Note: the PDK is modified. The flow below ran on IHP SG13G2 with a modified .lib file, in which the cells' delays, pin capacitances and power were randomly rescaled. The results are therefore not those of the original IHP SG13G2. The other PDK files (.lef, .gds, wire RC) are unchanged.

**config.mk**
```make
export PLATFORM = ihp-sg13g2
export DESIGN_NAME = peak_hold_cmp
export DESIGN_NICKNAME = d
export VERILOG_FILES = /design/src/rtl/peak_hold_cmp.sv
export SDC_FILE = /design/constraint.sdc
export NUM_CORES = 1
export LEC_CHECK = 0
export BUFFER_PORTS_ARGS = -buffer_cell sg13g2_buf_2
export CORE_MARGIN = 20
export CORE_UTILIZATION = 42
export CTS_CLUSTER_DIAMETER = 150
export DETAILED_ROUTE_END_ITERATION = 8
export LIB_FILES = /design/modified/sg13g2_stdcell_typ_1p20V_25C.lib
export PLACE_DENSITY = 0.74
export SYNTH_ARGS = -nofsm -noshare
export SYNTH_HDL_FRONTEND = slang
export SYNTH_SLANG_ARGS = --single-unit
```
**constraint.sdc**
```tcl
create_clock -name clk -period 2.4 [get_ports clk]
set_input_delay 0.36 -clock clk [delete_from_list [all_inputs] [get_ports clk]]
set_output_delay 0.36 -clock clk [all_outputs]
set_load 0.1 [all_outputs]
```
**src/rtl/peak_hold_cmp.sv**
```systemverilog
// peak_hold_cmp: windowed peak tracker with a registered sample-vs-threshold
// compare and a hysteresis alarm driven by consecutive over-threshold window
// peaks. SIGNED selects two's-complement or unsigned ordering for every compare.
module peak_hold_cmp #(
    parameter int SIG_WIDTH = 7,
    parameter int WIN_LEN   = 16,
    parameter int SIGNED    = 0,
    parameter int HOLD_CNT  = 3
) (
    input  logic                 clk,
    input  logic                 rst,
    input  logic                 x_valid,
    input  logic [SIG_WIDTH-1:0] x,
    input  logic [SIG_WIDTH-1:0] thr_hi,
    input  logic [SIG_WIDTH-1:0] thr_lo,
    output logic                 x_grtr_thr,
    output logic                 peak_valid,
    output logic [SIG_WIDTH-1:0] peak,
    output logic                 alarm
);

    localparam int CNT_W = $clog2(WIN_LEN);
    localparam int HIT_W = $clog2(HOLD_CNT + 1);
    localparam logic [CNT_W-1:0] LAST_CNT = CNT_W'(WIN_LEN - 1);
    localparam logic [HIT_W-1:0] HOLD_MAX = HIT_W'(HOLD_CNT);

    typedef enum logic [1:0] {
        IDLE   = 2'd0,
        ARMING = 2'd1,
        ALARM  = 2'd2
    } state_t;

    // Strict greater-than in the configured number format; one extra bit
    // lets both modes share a single signed compare.
    function automatic logic gt(input logic [SIG_WIDTH-1:0] a,
                                input logic [SIG_WIDTH-1:0] b);
        logic signed [SIG_WIDTH:0] sa;
        logic signed [SIG_WIDTH:0] sb;
        if (SIGNED != 0) begin
            sa = {a[SIG_WIDTH-1], a};
            sb = {b[SIG_WIDTH-1], b};
        end else begin
            sa = {1'b0, a};
            sb = {1'b0, b};
        end
        return sa > sb;
    endfunction

    logic [CNT_W-1:0]     cnt;
    logic [SIG_WIDTH-1:0] run_max;
    logic [HIT_W-1:0]     hits;
    logic [HIT_W-1:0]     hits_nxt;
    state_t               state;
    state_t               state_nxt;

    logic                 close_p0;
    logic                 first_p0;
    logic [SIG_WIDTH-1:0] win_max_p0;
    logic                 peak_hi_p0;
    logic                 peak_lo_p0;

    // Stage 0: window position and the maximum including the current sample
    always_comb begin
        close_p0   = x_valid && (cnt == LAST_CNT);
        first_p0   = (cnt == '0);
        win_max_p0 = gt(x, run_max) ? x : run_max;
        peak_hi_p0 = gt(win_max_p0, thr_hi);
        peak_lo_p0 = gt(thr_lo, win_max_p0);
    end

    // Window counter, running maximum, peak capture and sample compare
    always_ff @(posedge clk or posedge rst) begin
        if (rst) begin
            cnt        <= '0;
            run_max    <= '0;
            peak       <= '0;
            peak_valid <= 1'b0;
            x_grtr_thr <= 1'b0;
        end else begin
            peak_valid <= close_p0;
            if (x_valid) begin
                cnt        <= close_p0 ? '0 : cnt + CNT_W'(1);
                run_max    <= first_p0 ? x : win_max_p0;
                x_grtr_thr <= gt(x, thr_hi);
            end
            if (close_p0) begin
                peak <= win_max_p0;
            end
        end
    end

    // Alarm state and hit counter register
    always_ff @(posedge clk or posedge rst) begin
        if (rst) begin
            state <= IDLE;
            hits  <= '0;
        end else begin
            state <= state_nxt;
            hits  <= hits_nxt;
        end
    end

    // Alarm next-state: only a closing window can move the FSM
    always_comb begin
        state_nxt = state;
        hits_nxt  = hits;
        if (close_p0) begin
            case (state)
                IDLE: begin
                    if (peak_hi_p0) begin
                        if (HOLD_CNT == 1) begin
                            hits_nxt  = HOLD_MAX;
                            state_nxt = ALARM;
                        end else begin
                            hits_nxt  = HIT_W'(1);
                            state_nxt = ARMING;
                        end
                    end
                end
                ARMING: begin
                    if (peak_hi_p0) begin
                        hits_nxt = (hits >= HOLD_MAX) ? HOLD_MAX : hits + HIT_W'(1);
                        if (hits_nxt == HOLD_MAX) begin
                            state_nxt = ALARM;
                        end
                    end else begin
                        hits_nxt  = '0;
                        state_nxt = IDLE;
                    end
                end
                ALARM: begin
                    if (peak_lo_p0) begin
                        hits_nxt  = '0;
                        state_nxt = IDLE;
                    end
                end
                default: begin
                    hits_nxt  = '0;
                    state_nxt = IDLE;
                end
            endcase
        end
    end

    assign alarm = (state == ALARM);

endmodule

```
**ihp-sg13g2_excerpts/config.mk**
```make
# Some lines of ihp-sg13g2/config.mk
# A value set with ?= is a default, which the design's own settings replace.
export DONT_USE_CELLS += \
sg13g2_lgcp_1 \
sg13g2_sighold \
sg13g2_slgcp_1 \
sg13g2_dfrbp_2
export MIN_ROUTING_LAYER    ?= Metal2
export MAX_ROUTING_LAYER    ?= Metal5
```
**ihp-sg13g2_excerpts/tech.lef**
```lef
# Some lines of ihp-sg13g2/lef/sg13g2_tech.lef
LAYER Metal2
  TYPE ROUTING ;
  DIRECTION VERTICAL ;
  PITCH 0.48 ;
  WIDTH 0.20 ;
END Metal2
LAYER Metal3
  TYPE ROUTING ;
  DIRECTION HORIZONTAL ;
  PITCH 0.42 ;
  WIDTH 0.20 ;
END Metal3
LAYER Metal4
  TYPE ROUTING ;
  DIRECTION VERTICAL ;
  PITCH 0.48 ;
  WIDTH 0.20 ;
END Metal4
LAYER Metal5
  TYPE ROUTING ;
  DIRECTION HORIZONTAL ;
  PITCH 0.42 ;
  WIDTH 0.20 ;
END Metal5
# Some lines of ihp-sg13g2/lef/sg13g2_stdcell.lef
SITE CoreSite
  CLASS CORE ;
  SIZE 0.48 BY 3.78 ;
END CoreSite
```
**ihp-sg13g2_excerpts/setRC.tcl**
```tcl
# Some lines of ihp-sg13g2/setRC.tcl
# Resistance in kohm and capacitance in pF, per um of wire. Final timing uses extracted values instead.
set_layer_rc -layer Metal2 -resistance 2.53519E-03 -capacitance 1.69121E-04
set_layer_rc -layer Metal3 -resistance 1.54329E-03 -capacitance 1.82832E-04
set_layer_rc -layer Metal4 -resistance 6.31424E-04 -capacitance 1.66454E-04
set_layer_rc -layer Metal5 -resistance 6.84051E-04 -capacitance 8.57431E-05
set_wire_rc -signal -resistance 2.07259E-03 -capacitance 1.73072E-04
set_wire_rc -clock -resistance 2.48603E-03 -capacitance 1.44812E-04
```
**ihp-sg13g2_excerpts/modified/cells.lib**
```liberty
/* modified .lib: these are not the original PDK's values */
/* An excerpt, not the whole library; the values are the modified ones that the flow read. It holds,
   for a selection of cell families, the type with the most instances after synthesis (run 1). It
   also covers part of the worst setup path after layout (run 1). Some of that path's arcs have
   their delay table, with only the index points near the path's slews and loads. Of an arc's
   conditions, only those that set its delay on the path are kept. Further tables are examples, with
   their first few index points only. Everything else is left out. */
/* /design/modified/sg13g2_stdcell_typ_1p20V_25C.lib (modified) */
library (sg13g2_stdcell_typ_1p20V_25C) {
  delay_model : table_lookup;
  capacitive_load_unit (1,pf);
  leakage_power_unit : "1pW";
  time_unit : "1ns";
  voltage_unit : "1V";
  nom_voltage : 1.2;
  power_lut_template (POWER_7x7ds1) {
    variable_1 : input_transition_time;
    variable_2 : total_output_net_capacitance;
  }
  lu_table_template (TIMING_DELAY_7x7ds1) {
    variable_1 : input_net_transition;
    variable_2 : total_output_net_capacitance;
  }
  power_lut_template (passive_POWER_7x1ds1) {
    variable_1 : input_transition_time;
  }
  cell (sg13g2_a21oi_1) {
    area : 9.072;
    cell_leakage_power : 170.571;
    pin (Y) {
      direction : "output";
      function : "!((A1*A2)+B1)";
    }
    pin (A1) {
      direction : "input";
      capacitance : 0.00298378;
    }
    pin (A2) {
      direction : "input";
      capacitance : 0.003019;
    }
    pin (B1) {
      direction : "input";
      capacitance : 0.00284951;
    }
  }
  cell (sg13g2_a221oi_1) {
    area : 14.5152;
    pin (Y) {
      direction : "output";
      function : "!((A1*A2)+(B1*B2)+C1)";
      timing () {
        related_pin : "B2";
        timing_sense : negative_unate;
        timing_type : combinational;
        when : "(A1 * !A2 * B1 * !C1)";
        cell_rise (TIMING_DELAY_7x7ds1) {
          index_1 ("0.0186, 0.0966");
          index_2 ("0.001, 0.0234, 0.039");
          values ( \
            "0.144904, 0.414315, 0.599607", \
            "0.18396, 0.455747, 0.641488" \
          );
        }
      }
    }
    pin (A1) {
      direction : "input";
      capacitance : 0.00293688;
    }
    pin (A2) {
      direction : "input";
      capacitance : 0.00297245;
    }
    pin (B1) {
      direction : "input";
      capacitance : 0.00289528;
    }
    pin (B2) {
      direction : "input";
      capacitance : 0.00299038;
    }
    pin (C1) {
      direction : "input";
      capacitance : 0.00282734;
    }
  }
  cell (sg13g2_and2_1) {
    area : 9.072;
    cell_leakage_power : 255.955;
    pin (X) {
      direction : "output";
      function : "(A*B)";
    }
    pin (A) {
      direction : "input";
      capacitance : 0.00193235;
    }
    pin (B) {
      direction : "input";
      capacitance : 0.00192745;
    }
  }
  cell (sg13g2_and3_1) {
    area : 12.7008;
    pin (X) {
      direction : "output";
      function : "(A*B*C)";
      timing () {
        related_pin : "B";
        timing_sense : positive_unate;
        timing_type : combinational;
        cell_rise (TIMING_DELAY_7x7ds1) {
          index_1 ("0.0966, 0.174");
          index_2 ("0.001, 0.0234, 0.039");
          values ( \
            "0.149248, 0.236864, 0.287628", \
            "0.175439, 0.26497, 0.315848" \
          );
        }
      }
    }
    pin (A) {
      direction : "input";
      capacitance : 0.00192715;
    }
    pin (B) {
      direction : "input";
      capacitance : 0.00191095;
    }
    pin (C) {
      direction : "input";
      capacitance : 0.00191708;
    }
  }
  cell (sg13g2_buf_1) {
    area : 7.2576;
    cell_leakage_power : 174.301;
    pin (X) {
      direction : "output";
      function : "A";
    }
    pin (A) {
      direction : "input";
      capacitance : 0.00181071;
    }
  }
  cell (sg13g2_buf_2) {
    area : 9.072;
    pin (X) {
      direction : "output";
      function : "A";
      timing () {
        related_pin : "A";
        timing_sense : positive_unate;
        timing_type : combinational;
        cell_fall (TIMING_DELAY_7x7ds1) {
          index_1 ("0.0966, 0.174");
          index_2 ("0.001, 0.0468, 0.078");
          values ( \
            "0.0798095, 0.131322, 0.160205", \
            "0.0993692, 0.152444, 0.181452" \
          );
        }
      }
    }
    pin (A) {
      direction : "input";
      capacitance : 0.00209541;
    }
  }
  cell (sg13g2_dfrbpq_1) {
    area : 48.9888;
    cell_leakage_power : 1317.13;
    pin (Q) {
      direction : "output";
      function : "IQ";
      timing () {
        related_pin : "CLK";
        timing_sense : non_unate;
        timing_type : rising_edge;
        cell_fall (TIMING_DELAY_7x7ds1) {
          index_1 ("0.0186, 0.0966");
          index_2 ("0.0234, 0.039, 0.0648");
          values ( \
            "0.196571, 0.229107, 0.282807", \
            "0.232042, 0.264707, 0.318379" \
          );
        }
      }
    }
    pin (CLK) {
      direction : "input";
      capacitance : 0.00265889;
      internal_power () {
        rise_power (passive_POWER_7x1ds1) {
          index_1 ("0.0186, 0.0966");
          values ( \
            "0.00850604, 0.00820859" \
          );
        }
      }
    }
    pin (D) {
      direction : "input";
      capacitance : 0.00136284;
    }
    pin (RESET_B) {
      direction : "input";
      capacitance : 0.00488319;
    }
    ff (IQ,IQN) {
      clear : "RESET_B'";
      clocked_on : "CLK";
      next_state : "D";
    }
  }
  cell (sg13g2_inv_1) {
    area : 5.4432;
    cell_leakage_power : 166.958;
    pin (Y) {
      direction : "output";
      function : "!(A)";
      timing () {
        related_pin : "A";
        timing_sense : negative_unate;
        timing_type : combinational;
        cell_rise (TIMING_DELAY_7x7ds1) {
          index_1 ("0.0186, 0.0966");
          index_2 ("0.001, 0.0234, 0.039");
          values ( \
            "0.0164518, 0.0679175, 0.10251", \
            "0.0318667, 0.101903, 0.137874" \
          );
        }
      }
    }
    pin (A) {
      direction : "input";
      capacitance : 0.0025807;
    }
  }
  cell (sg13g2_mux2_1) {
    area : 18.144;
    cell_leakage_power : 376.899;
    pin (X) {
      direction : "output";
      function : "(!S*A0)+(S*A1)";
      timing () {
        related_pin : "S";
        timing_sense : negative_unate;
        timing_type : combinational;
        when : "(A0 * !A1)";
        cell_fall (TIMING_DELAY_7x7ds1) {
          index_1 ("0.0186, 0.0966");
          index_2 ("0.001, 0.0234, 0.039");
          values ( \
            "0.167714, 0.247668, 0.291381", \
            "0.20811, 0.287976, 0.331838" \
          );
        }
      }
      internal_power () {
        related_pin : "S";
        rise_power (POWER_7x7ds1) {
          index_1 ("0.0186, 0.0966");
          index_2 ("0.001, 0.0234, 0.039");
          values ( \
            "0.00962138, 0.0100248, 0.010054", \
            "0.00952456, 0.00990753, 0.00996944" \
          );
        }
      }
    }
    pin (A0) {
      direction : "input";
      capacitance : 0.00286397;
    }
    pin (A1) {
      direction : "input";
      capacitance : 0.00297115;
    }
    pin (S) {
      direction : "input";
      capacitance : 0.00520182;
    }
  }
  cell (sg13g2_nand2_1) {
    area : 7.2576;
    cell_leakage_power : 165.741;
    pin (Y) {
      direction : "output";
      function : "!(A*B)";
    }
    pin (A) {
      direction : "input";
      capacitance : 0.00282821;
    }
    pin (B) {
      direction : "input";
      capacitance : 0.00291856;
    }
  }
  cell (sg13g2_nand2b_2) {
    area : 14.5152;
    pin (Y) {
      direction : "output";
      function : "!(!A_N*B)";
      timing () {
        related_pin : "A_N";
        timing_sense : positive_unate;
        timing_type : combinational;
        cell_fall (TIMING_DELAY_7x7ds1) {
          index_1 ("0.0186, 0.0966, 0.174");
          index_2 ("0.001, 0.0468");
          values ( \
            "0.111162, 0.248468", \
            "0.161551, 0.299153", \
            "0.196071, 0.335367" \
          );
        }
      }
    }
    pin (A_N) {
      direction : "input";
      capacitance : 0.00215569;
    }
    pin (B) {
      direction : "input";
      capacitance : 0.00550335;
    }
  }
  cell (sg13g2_nor2_1) {
    area : 7.2576;
    cell_leakage_power : 195.699;
    pin (Y) {
      direction : "output";
      function : "!(A+B)";
      timing () {
        related_pin : "A";
        timing_sense : negative_unate;
        timing_type : combinational;
        cell_rise (TIMING_DELAY_7x7ds1) {
          index_1 ("0.0186, 0.0966");
          index_2 ("0.001, 0.0234");
          values ( \
            "0.0390115, 0.160813", \
            "0.0610179, 0.189757" \
          );
        }
      }
    }
    pin (A) {
      direction : "input";
      capacitance : 0.00322312;
    }
    pin (B) {
      direction : "input";
      capacitance : 0.0030942;
    }
  }
  cell (sg13g2_o21ai_1) {
    area : 9.072;
    cell_leakage_power : 290.006;
    pin (Y) {
      direction : "output";
      function : "!((A1+A2)*B1)";
      timing () {
        related_pin : "A2";
        timing_sense : negative_unate;
        timing_type : combinational;
        cell_rise (TIMING_DELAY_7x7ds1) {
          index_1 ("0.0186, 0.0966, 0.174");
          index_2 ("0.001, 0.0234");
          values ( \
            "0.0888954, 0.328873", \
            "0.133604, 0.383028", \
            "0.164984, 0.435928" \
          );
        }
      }
      internal_power () {
        related_pin : "B1";
        rise_power (POWER_7x7ds1) {
          index_1 ("0.0186, 0.0966, 0.174");
          index_2 ("0.001, 0.0234, 0.039");
          values ( \
            "0.00236481, 0.00308194, 0.00307129", \
            "0.00215065, 0.00275236, 0.00280677", \
            "0.0023577, 0.00255036, 0.00274077" \
          );
        }
      }
    }
    pin (A1) {
      direction : "input";
      capacitance : 0.00249495;
    }
    pin (A2) {
      direction : "input";
      capacitance : 0.00247204;
    }
    pin (B1) {
      direction : "input";
      capacitance : 0.00237513;
    }
  }
  cell (sg13g2_or2_1) {
    area : 9.072;
    cell_leakage_power : 227.492;
    pin (X) {
      direction : "output";
      function : "(A+B)";
      timing () {
        related_pin : "A";
        timing_sense : positive_unate;
        timing_type : combinational;
        cell_rise (TIMING_DELAY_7x7ds1) {
          index_1 ("0.0186, 0.0966");
          index_2 ("0.001, 0.0234, 0.039");
          values ( \
            "0.0636944, 0.138245, 0.187325", \
            "0.105689, 0.180832, 0.229971" \
          );
        }
      }
    }
    pin (A) {
      direction : "input";
      capacitance : 0.00266625;
    }
    pin (B) {
      direction : "input";
      capacitance : 0.00248089;
    }
  }
  cell (sg13g2_xnor2_1) {
    area : 14.5152;
    cell_leakage_power : 407.063;
    pin (Y) {
      direction : "output";
      function : "!(A^B)";
      timing () {
        related_pin : "A";
        timing_sense : non_unate;
        timing_type : combinational;
        cell_rise (TIMING_DELAY_7x7ds1) {
          index_1 ("0.0186, 0.0966");
          index_2 ("0.001, 0.0234");
          values ( \
            "0.0576599, 0.1976", \
            "0.0868541, 0.231698" \
          );
        }
      }
    }
    pin (A) {
      direction : "input";
      capacitance : 0.00539692;
    }
    pin (B) {
      direction : "input";
      capacitance : 0.00488478;
    }
  }
}
```
The following results are with the modified .lib, not the original.
# == Cells and area after synthesis (run 1), for the excerpt's cell types ==
# synth_cells_by_type
cell_type,n,total_area_um2
nand2_1,27,196.0
o21ai_1,25,226.8
inv_1,25,136.1
dfrbpq_1,24,1175.7
a21oi_1,16,145.2
nor2_1,14,101.6
mux2_1,11,199.6
a221oi_1,10,145.2
buf_1,6,43.5
xnor2_1,4,58.1
and2_1,3,27.2
nand2b_2,1,14.5
and3_1,1,12.7
or2_1,1,9.1
types not in the excerpt (14),57,642.1
total,225,3133.3

# == Slew, load and delay along the final worst setup path (run 1) ==
# Loads are pin plus wire capacitance. Wire resistance can move a delay away from a plain table lookup.
# layout_launch
path_type,register -> register
launch_clk_at_ns,0.1542
# layout_arcs
cell_type,arc,edge_in_out,input_wire_delay_ns,in_slew_ns,load_cap_pF,cell_delay_ns,out_arrival_ns
dfrbpq_1,CLK to Q,rise to fall,0.0000,0.0421,0.0267,0.2140,0.3682
nand2b_2,A_N to Y,fall to fall,0.0002,0.0823,0.0128,0.1876,0.5560
o21ai_1,A2 to Y,fall to rise,0.0000,0.0686,0.0081,0.1957,0.7517
a21oi_1,A2 to Y,rise to fall,0.0001,0.1772,0.0041,0.1458,0.8976
a221oi_1,B2 to Y,fall to rise,0.0000,0.0871,0.0073,0.2550,1.1527
buf_2,A to X,rise to rise,0.0000,0.2179,0.0411,0.1575,1.3102
mux2_1,S to X,rise to fall,0.0002,0.0784,0.0109,0.2340,1.5444
a221oi_1,B1 to Y,fall to rise,0.0001,0.0692,0.0048,0.1981,1.7426
a221oi_1,A2 to Y,rise to fall,0.0000,0.1716,0.0046,0.1749,1.9176
buf_2,A to X,fall to fall,0.0000,0.1269,0.0192,0.1080,2.0256
buf_1,A to X,fall to fall,0.0003,0.0361,0.0081,0.0636,2.0895
o21ai_1,A2 to Y,fall to rise,0.0001,0.0281,0.0045,0.1324,2.2220
and3_1,B to X,rise to rise,0.0000,0.1235,0.0022,0.1632,2.3853
# layout_path_end
arrival_time_ns,2.3853
t_required_ns,2.4388
setup_slack_ns,0.0535

The following results are with the modified .lib, not the original.
==> results of run 1 <==
## final timing paths
path | from | end | depth (start not counted)
min in group asynchronous | rst | cnt[3]$_DFFE_PP0P_ | 2
hold / removal | cnt[0]$_DFFE_PP0P_ | cnt[0]$_DFFE_PP0P_ | 1
max in group asynchronous | rst | run_max[0]$_DFFE_PP0P_ | 4
setup / recovery | run_max[5]$_DFFE_PP0P_ | hits[0]$_DFFE_PP0P_ | 12
hold reg to reg | cnt[0]$_DFFE_PP0P_ | cnt[0]$_DFFE_PP0P_ | 1
setup reg to reg | run_max[5]$_DFFE_PP0P_ | hits[0]$_DFFE_PP0P_ | 12
## per-stage QoR
stage	utilization, %	cells	setup slack (ns)	total power (W)
4_1_cts	48.8	267	0.0149	0.00176
2_1_floorplan	-	225	0.306	0.00145
3_5_place_dp	47.8	262	-0.0814	0.00158
5_1_grt	49.3	270	-0.0420	0.00189
6_report	49.3	270	0.0535	0.00179
3_3_place_gp	47.8	262	0.00985	0.00156
## final cells by class
class                      count  area [um2]
fill                         431        3630
sequential                    24        1180
clock buffer                   5        72.6
inverter                      25         136
timing repair buffer          48         412
multi-input combinational    168        1720
## sequential cells by signal, indices dropped and copies added, names as in the netlist
signal,flops
state,2
peak,7
run_max,7
peak_valid,1
hits,2
x_grtr_thr,1
cnt,4
## power by group
part           total (W)  internal, W  switching [W]
clock network   0.000177    0.0000961      0.0000807
logic           0.000925     0.000384       0.000541
registers       0.000683     0.000588      0.0000955
## layer usage
layer | GRT usage [%] | part of all wire, % | vias up
Metal5 | 0 | 0 | -
Metal4 | 0.0897 | 3.8 | 0
Metal3 | 8.69 | 44 | 54
Metal2 | 13.8 | 52 | 768
Metal1 | - | - | 889
## cell families after synthesis
logic type	Yosys count	synth area share, %
buf+inv	33	7.64
compound gates	59	19.5
flops	24	37.5
mux	13	7.64
simple gates	90	24.9
xor+xnor	6	2.78
## cell usage in the layout (no fill, tap or decap)
| cell type | instances |
|---|---|
| dfrbpq_1 | 24 |
| and2_1 | 3 |
| nand2_1 | 27 |
| nor2b_1 | 4 |
| o21ai_1 | 25 |
| nand3_1 | 7 |
| a21oi_2 | 1 |
| buf_4 | 5 |
| xor2_1 | 2 |
| a22oi_1 | 4 |
| a221oi_1 | 10 |
| nand4_1 | 4 |
| nand3b_1 | 4 |
| nor2_2 | 1 |
| xnor2_1 | 4 |
| a21o_1 | 4 |
| nor3_1 | 4 |
| nand2b_1 | 16 |
| mux2_2 | 2 |
| a21oi_1 | 15 |
| inv_1 | 25 |
| buf_1 | 13 |
| nand2b_2 | 1 |
| buf_2 | 35 |
| nor2_1 | 14 |
| nor4_1 | 3 |
| and3_1 | 1 |
| mux2_1 | 11 |
| or2_1 | 1 |
## what timing repair did
item / CTS / global route
endpoints found under the setup margin: 0 / 4
gates resized for setup: 0 / 2
setup buffers: 0 / 3
hold buffers: 0 / 0
endpoints found under the hold margin: 0 / 0
## worst max-delay path, stage by stage, from the launching register on
cell and delay, ns:
dfrbpq_1 0.21, nand2b_2 0.19, o21ai_1 0.20, a21oi_1 0.15, a221oi_1 0.26, buf_2 0.16
mux2_1 0.23, a221oi_1 0.20, a221oi_1 0.17, buf_2 0.11, buf_1 0.06, o21ai_1 0.13
and3_1 0.16
==> impl_results.md, run 1 <==
* Top-count cell post-synth: nand2_1
* Max-fanout violation count at 0
* Hold Slack at approximately 0.28 ns
* Vias per cell at around 6.3
* Detail Route Antenna Nets at 0
* Placer Congestion at 0.499
* Mapped cell area at 0.00313 mm2
* Pleak at between 400 and 500 nW
* Clock Skew at 0.00922 ns
* DR DRC count at 0
* Die area at about 0.016 mm2
* Ranking of synthesized cells by area: dfrbpq_1 38%, o21ai_1 7.2%, mux2_1 6.4%
* Most used DFF post-synth: dfrbpq_1
* CTS Sinks at 24
* ANT cells at 0
* Metal3 wire length at ~2.8 mm
* Mapped Avg Cell Area at approximately 14 um2
* Syn Nets at between 200 and 250
* Clk buf depth at 2
* Max-slew violation count at 0
* Post-Syn Instances at about 230
* Fin area at about 0.0035 mm2
* Die height at ~130 um
* Initial antenna violation count at 0
* Max IR drop VDD at about 0.0038 V
* Internal reg-to-reg setup slack at 0.05 ns
* Ratio of cells with drive above 1 in the final layout at ~17%
* DRT iter0 DRCs at 73
* Die span in x at roughly 130 um
* Detailed Place HPWL at around 5.1 mm
* Core area at roughly 0.007 mm2
* TritonCTS clock tree: done
* # Max-Cap Violations at 0
* I/O pins at 34
* H-tree Lvls at 2
* Pwr dens at a little over 500 mW/mm2
* Avg WL per Cell at between 20 and 25 um
* Clock-pin slew on the worst setup and hold paths at 0.04 ns
* Setup violators final at 0
* Slew headroom at about nine tenths
* Metal4 WL post-DR at 237 um
* Netlist cell types at 28
* Seq/Total Area, Yosys at 37.5%
* CP startpoint kind: flip-flop
* Largest net degree at the start of global routing at 9
* Hold Fails Final Rpt at 0
* # nets final at 296
* Global-route wire length before repair at ~9.8 mm
* Biggest area consumer among synthesized cells: dfrbpq_1
* CP Class: reg -> reg
* Run status: finished, final reports clean
* # Taps at 0
* Synth-to-Final Area Change at 12.3%
* Minimum clock period at about 2.3 ns
* Root Buffer: buf_4
* Synthesis Warnings at 1
* Global route overflow at 0
* Routed via count at about 1700
* Skew-Pair Late Insertion Delay at around 0.15 ns
* CP Capture Type: flip-flop
* Setup TNS at 0 ns
* Hold Path Class: reg -> reg
* Worst-Margin Slew at about 0.23 ns
* Critical-path maximum fanout at 8
* Num CTS Buffers at 5
* Post-Route WL at around 6.3 mm
* CP required at 2.44 ns
* Tcrit/Tclk final at 97.8%
* Number of detailed-route iterations in the first pass at 4
* WP data arrival at approximately 2.4 ns
* Metal2 WL at approximately 3.3 mm
* Placed inst area at between 0.003 and 0.004 mm2
* GRT Total Usage at roughly 5.5%
* IO buf count at 33
* Initial Utilization at a little over two fifths
* Top achievable clock speed at roughly 430 MHz
* Row count at 22
* Post-synth top cells: 27 x nand2_1, 25 x inv_1, 25 x o21ai_1
* Number of synthesized register bits at 24
* Yosys top cell area share at a little under two fifths
* Number of global-route vias before repair at 1655
No activity file was read; power rests on OpenSTA's default activity.
==> run 2, diff against run 1 <==
CORE_ASPECT_RATIO = 1.75   (was not set)
The following results are with the modified .lib, not the original.
==> impl_results.md, run 2 (synthesis gave the netlist of run 1 again) <==
* Setup TNS at 0 ns (unchanged)
* Number of global-route vias before repair at 1647 (-0.48%)
* Minimum clock period at 2.16 ns (-0.184 ns)
* Routed via count at 1665 (-2.7%)
* Top achievable clock speed at 462 MHz (+8.5%)
* Placer Congestion at 0.492 (-1.4%)
* Setup WS post-layout at 0.238 ns (+0.184 ns)
* Most frequent cells in the layout: 36 x buf_2, 27 x nand2_1, 25 x inv_1, 25 x o21ai_1, 24 x dfrbpq_1
* Hold Slack at 0.282 ns (-0.00213 ns)
* Largest net degree at the start of global routing at 9 (unchanged)
* Ratio of cells with drive above 1 in the final layout at 16.9% (+0.19 points)
* DRT iter0 DRCs at 102 (+40%)
* Post-Route WL at 6.36 mm (+0.66%)
* Slowest stage delay, CP at 0.23 ns (-0.03 ns)
* Synth-to-Final Area Change at 11.5%
* Placed cells at 261 (-0.38%)
* Core Util, Final at 49.2% (-0.068 points)
* Post-cts gate resize count at 0 (unchanged)
* Commonest non-fill, non-tap cell in the layout: buf_2
* Die height at 154 um (+22%)
* WP data arrival at 2.20 ns (-0.19 ns)
* Post-Layout Cell Count at 267 (-1.1%)
* Hold Fails Final Rpt at 0 (unchanged)
* TritonCTS clock tree: done
* CP required at 2.44 ns (about the same)
* Avg WL per Cell at 23.8 um (+1.8%)
* IO buf count at 33 (unchanged)
* Layout fillers at 470 (+9.0%)
* Detail Route Antenna Nets at 0 (unchanged)
* Die area at 0.0162 mm2 (+1.7%)
* Worst r2r src: run_max[5]$_DFFE_PP0P_
* Hold Path Origin: cnt[3]$_DFFE_PP0P_
* Core area at 0.00710 mm2 (-0.58%)
* Tcrit/Tclk final at 90.1% (-7.7 points)
* Internal reg-to-reg setup slack at 0.25 ns (+0.20 ns)
* Clk buf depth at 2 (unchanged)
* Hold Path Class: reg -> reg
* # nets final at 293 (-1.0%)
* H-tree Lvls at 2 (unchanged)
* Setup violators final at 0 (unchanged)
* # Max-Cap Violations at 0 (unchanged)
* Pleak at 431 nW (-3.5%)
* CP Class: in -> reg
* Max-fanout violation count at 0 (unchanged)
* Worst-path cell chain: buf_2, nand2b_2, o21ai_1, a21oi_1, a221oi_1, buf_2, mux2_1, a221oi_1, a221oi_1, buf_2, o21ai_1, and3_1
* Vias per cell at 6.24 (-1.6%)
* Num CTS Buffers at 5 (unchanged)
* Detailed Place HPWL at 5.29 mm (+3.1%)
* Die span in x at 105 um (-17%)
* Clock-pin slew on the worst setup and hold paths at 0.04 ns (about the same)
* Initial Utilization at 44.1% (+0.26 points)
* Worst-Margin Slew at 0.239 ns (+0.00666 ns)
* Largest registers: peak x7, run_max x7, cnt x4
* I/O pins at 34 (unchanged)
* Root Buffer: buf_4
* Max IR drop VDD at 0.00526 V (+37%)
* CP startpoint: x[5]
* CP Capture Type: flip-flop
* Hold Buf Count CTS at 0 (unchanged)
* CTS Sinks at 24 (unchanged)
* Pwr dens at 507 mW/mm2 (-0.12%)
* CP startpoint kind: input port
* Global route overflow at 0 (unchanged)
* Post-CTS Setup Bufs at 0 (unchanged)
* Number of detailed-route iterations in the first pass at 4 (unchanged)
* Critical-path maximum fanout at 8 (unchanged)
* Row count at 29 (+32%)
* GRT Total Usage at 5.74% (+0.26 points)
* Buf+Inv Stages, Crit Path at 3 (unchanged)
* Skew-Pair Late Insertion Delay at 0.15 ns (about the same)
* Global-route wire length before repair at 10.2 mm (+4.2%)
* Run status: finished, final reports clean
* Slew headroom at 90.5% (-0.27 points)
* DR DRC count at 0 (unchanged)
* Clock Skew at 0.00233 ns (-0.00690 ns)
* Post-Place Setup Slack at -0.0349 ns (+0.0466 ns)
* # Taps at 0 (unchanged)
* RSZ-0062 raised after global routing: no
* Initial antenna violation count at 0 (unchanged)
* Crit path max-delay family: compound AO/OA/AOI/OAI gates
* ANT cells at 0 (unchanged)
* Critical-path top delay cell: a221oi_1
* Max-slew violation count at 0 (unchanged)
[run 2: cell types whose count changed in the layout (fill, tap and decap cells not counted)]
cell / delta
buf_1: -4
buf_2: +1
a21oi_1: +1
a21oi_2: -1
[run 2: per-layer routing]
metal	wire length (um)	vias up	GRT usage (%)	part of all wire [%]
Metal1	-	885	-	-
Metal2	3800	729	16.7	60
Metal3	2200	49	7.03	35
Metal4	360	2	0.538	5.7
Metal5	0	-	0	0
[run 2: per-stage QoR]
stage | cell area, um2 | power, W
global placement | 3410 | 0.00158
global route | 3490 | 0.00188
floorplan | 3130 | 0.00145
CTS | 3490 | 0.00177
finish | 3490 | 0.00177
detailed placement | 3410 | 0.00159
[run 2: cell type report]
cell class              count  area [um2]  area share, %
multi-input cells         168        1720           49.2
clock buffers               5        72.6           2.08
flip-flops and latches     24        1180           33.6
inverters                  25         136           3.89
repair buffers             45         392           11.2
[run 2: worst paths after layout]
path / depth (start not counted) / to
setup / recovery: 12 / hits[0]$_DFFE_PP0P_
hold / removal: 1 / cnt[3]$_DFFE_PP0P_
setup reg to reg: 11 / hits[0]$_DFFE_PP0P_
hold reg to reg: 1 / cnt[3]$_DFFE_PP0P_
max in group asynchronous: 5 / run_max[3]$_DFFE_PP0P_
min in group asynchronous: 2 / run_max[1]$_DFFE_PP0P_
[run 2: worst reg2reg max path: stages, from the launching register on]
cell and delay (ns):
dfrbpq_1 0.18, nand2b_2 0.15, o21ai_1 0.19, a21oi_1 0.14, a221oi_1 0.23, buf_2 0.16
mux2_1 0.22, a221oi_1 0.21, a221oi_1 0.17, buf_2 0.11, o21ai_1 0.13, and3_1 0.15
[run 2: power breakdown]
group | switching [W] | internal (W)
Sequential | 0.0000884 | 0.000588
Clock | 0.0000782 | 0.0000960
Combinational | 0.000543 | 0.000377
Total | 0.000709 | 0.00106
==> run 3, diff against run 2 <==
BUFFER_PORTS_ARGS = not set   (was -buffer_cell sg13g2_buf_2)
DONT_BUFFER_PORTS = 1   (was not set)
PLACE_DENSITY = 0.68   (was 0.74)
The following results are with the modified .lib, not the original.
==> impl_results.md, run 3 (synthesis gave the netlist of run 1 again) <==
* Run status: finished, final reports clean
* Die span in x at 105 um (unchanged)
* Avg WL per Cell at 27.1 um (+14%)
* Post-Route WL at 6.39 mm (+0.39%)
* RSZ-0062 raised after global routing: no
* Detail Route Antenna Nets at 0 (unchanged)
* DRT iter0 DRCs at 119 (+17%)
* Vias per cell at 6.87 (+10%)
* CP Capture Type: flip-flop
* Max-fanout violation count at 0 (unchanged)
* Number of detailed-route iterations in the first pass at 4 (unchanged)
* Synth-to-Final Area Change at 2.66%
* Hold Path Origin: cnt[2]$_DFFE_PP0P_
* ANT cells at 0 (unchanged)
* Hold Path Class: reg -> reg
* Initial antenna violation count at 0 (unchanged)
* GR Util Metal2 at 17.6% (+0.96 points)
* Grt Metal4 use at 0% (-0.54 points)
* WP data arrival at 2.23 ns (+0.03 ns)
* Core area at 0.00710 mm2 (unchanged)
* # Max-Cap Violations at 0 (unchanged)
* Largest net degree at the start of global routing at 9 (unchanged)
* Internal reg-to-reg setup slack at 0.18 ns (-0.07 ns)
* Buf+Inv Stages, Crit Path at 3 (unchanged)
* Worst r2r src: run_max[5]$_DFFE_PP0P_
* Top achievable clock speed at 451 MHz (-2.4%)
* CP startpoint kind: flip-flop
* CP required at 2.41 ns (-0.03 ns)
* Global route overflow at 0 (unchanged)
* CTS Sinks at 24 (unchanged)
* Commonest non-fill, non-tap cell in the layout: nand2_1
* Pleak at 462 nW (+7.3%)
* R2R Path End: state[1]$_DFFE_PP0P_
* Max IR drop VDD at 0.0122 V (+130%)
* I/O pins at 34 (unchanged)
* # Taps at 0 (unchanged)
* Ratio of cells with drive above 1 in the final layout at 5.08% (-12 points)
* Die area at 0.0162 mm2 (unchanged)
* Skew-Pair Late Insertion Delay at 0.15 ns (about the same)
* Hold Path Cell Cnt at 1 (unchanged)
* DR DRC count at 0 (unchanged)
* Clock Skew at 0.00474 ns (+0.00242 ns)
* Initial Utilization at 44.1% (unchanged)
* # nets final at 262 (-11%)
* Number of global-route vias before repair at 1527 (-7.3%)
* Max-slew violation count at 0 (unchanged)
* Post-CTS Setup Bufs at 0 (unchanged)
* Setup violators final at 0 (unchanged)
* Root Buffer: buf_4
* Critical-path top delay cell: a221oi_1
* Clk buf depth at 2 (unchanged)
* Tcrit/Tclk final at 92.3% (+2.2 points)
* H-tree Lvls at 2 (unchanged)
* Crit path max-delay family: compound AO/OA/AOI/OAI gates
* Metal3 usage in global routing at 6.49% (-0.54 points)
* Gr busiest metal: Metal2
* Setup TNS at 0 ns (unchanged)
* Clock-pin slew on the worst setup and hold paths at 0.04 ns (about the same)
* GRT Total Usage at 5.68% (-0.065 points)
* Detailed Place HPWL at 5.29 mm (unchanged)
* Slew headroom at 83.0% (-7.4 points)
* IO buf count at 0 (-100%)
* Most frequent cells in the layout: 27 x nand2_1, 25 x inv_1, 25 x o21ai_1
* Slowest stage delay, CP at 0.27 ns (+0.04 ns)
* Minimum clock period at 2.22 ns (+0.0526 ns)
* Placer Congestion at 0.501 (+1.8%)
* Pwr dens at 535 mW/mm2 (+5.6%)
* Critical-path maximum fanout at 8 (unchanged)
* Global-route wire length before repair at 9.91 mm (-2.9%)
* Total Power at 0.00172 W (-2.8%)
* Routed via count at 1621 (-2.6%)
* Largest registers: peak x7, run_max x7, cnt x4
* R2R cell count at 12 (+1)
* CP Class: reg -> reg
* Num CTS Buffers at 5 (unchanged)
* Worst-Margin Slew at 0.426 ns (+0.187 ns)
* TritonCTS clock tree: done
* Worst-path cell chain: nand2b_2, o21ai_1, a21oi_1, a221oi_1, buf_2, buf_1, mux2_1, nand2_1, a221oi_1, buf_1, nand3b_1, nand4_1
* Row count at 29 (unchanged)
* Die height at 154 um (unchanged)
* Hold Fails Final Rpt at 0 (unchanged)
* Worst Hold End: cnt[2]$_DFFE_PP0P_
==> run 3: worst max path at each step <==
| stage | startpoint | to | slack (ns) | depth (start not counted) |
|---|---|---|---|---|
| finish | run_max[5]$_DFFE_PP0P_ | state[1]$_DFFE_PP0P_ | 0.18 | 12 |
| detailed placement | x[5] | hits[0]$_DFFE_PP0P_ | 0.07 | 11 |
| global route | run_max[5]$_DFFE_PP0P_ | hits[1]$_DFFE_PP0P_ | 0.05 | 12 |
| global placement | x[5] | hits[0]$_DFFE_PP0P_ | 0.13 | 11 |
| floorplan | x[5] | hits[0]$_DFFE_PP0P_ | 0.31 | 10 |
| CTS | run_max[5]$_DFFE_PP0P_ | hits[0]$_DFFE_PP0P_ | 0.18 | 11 |
==> run 3: power by group <==
part / total, W / switching (W) / internal (W)
combinational: 0.000651 / 0.000323 / 0.000328
sequential: 0.000890 / 0.000302 / 0.000588
clock: 0.000180 / 0.0000834 / 0.0000963
==> run 3: timing repair <==
action,in CTS,in global routing
endpoints found under the setup margin,0,3
hold buffers,0,0
gates resized for setup,0,3
==> run 3: cell type report <==
cell class / count / area [um2]
Clock buffer: 5 / 72.6
Fill cell: 466 / 3890
Inverter: 25 / 136
Multi-Input combinational cell: 168 / 1730
Sequential cell: 24 / 1180
Timing Repair Buffer: 14 / 103
==> run 3: routing by layer <==
metal	vias up	routed length, um
Metal4	0	318
Metal1	823	-
Metal5	-	0
Metal3	36	2200
Metal2	762	3870
==> run 3: metrics by stage <==
| step | instances | utilization (%) | instance area [um2] | setup WS [ns] | hold WS [ns] |
|---|---|---|---|---|---|
| floorplan | 225 | - | 3130 | 0.306 | 0.256 |
| global route | 236 | 45.3 | 3220 | 0.0506 | 0.291 |
| global placement | 231 | 44.1 | 3130 | 0.134 | 0.271 |
| CTS | 236 | 45.1 | 3200 | 0.178 | 0.288 |
| finish | 236 | 45.3 | 3220 | 0.185 | 0.286 |
| detailed placement | 231 | 44.1 | 3130 | 0.0669 | 0.279 |
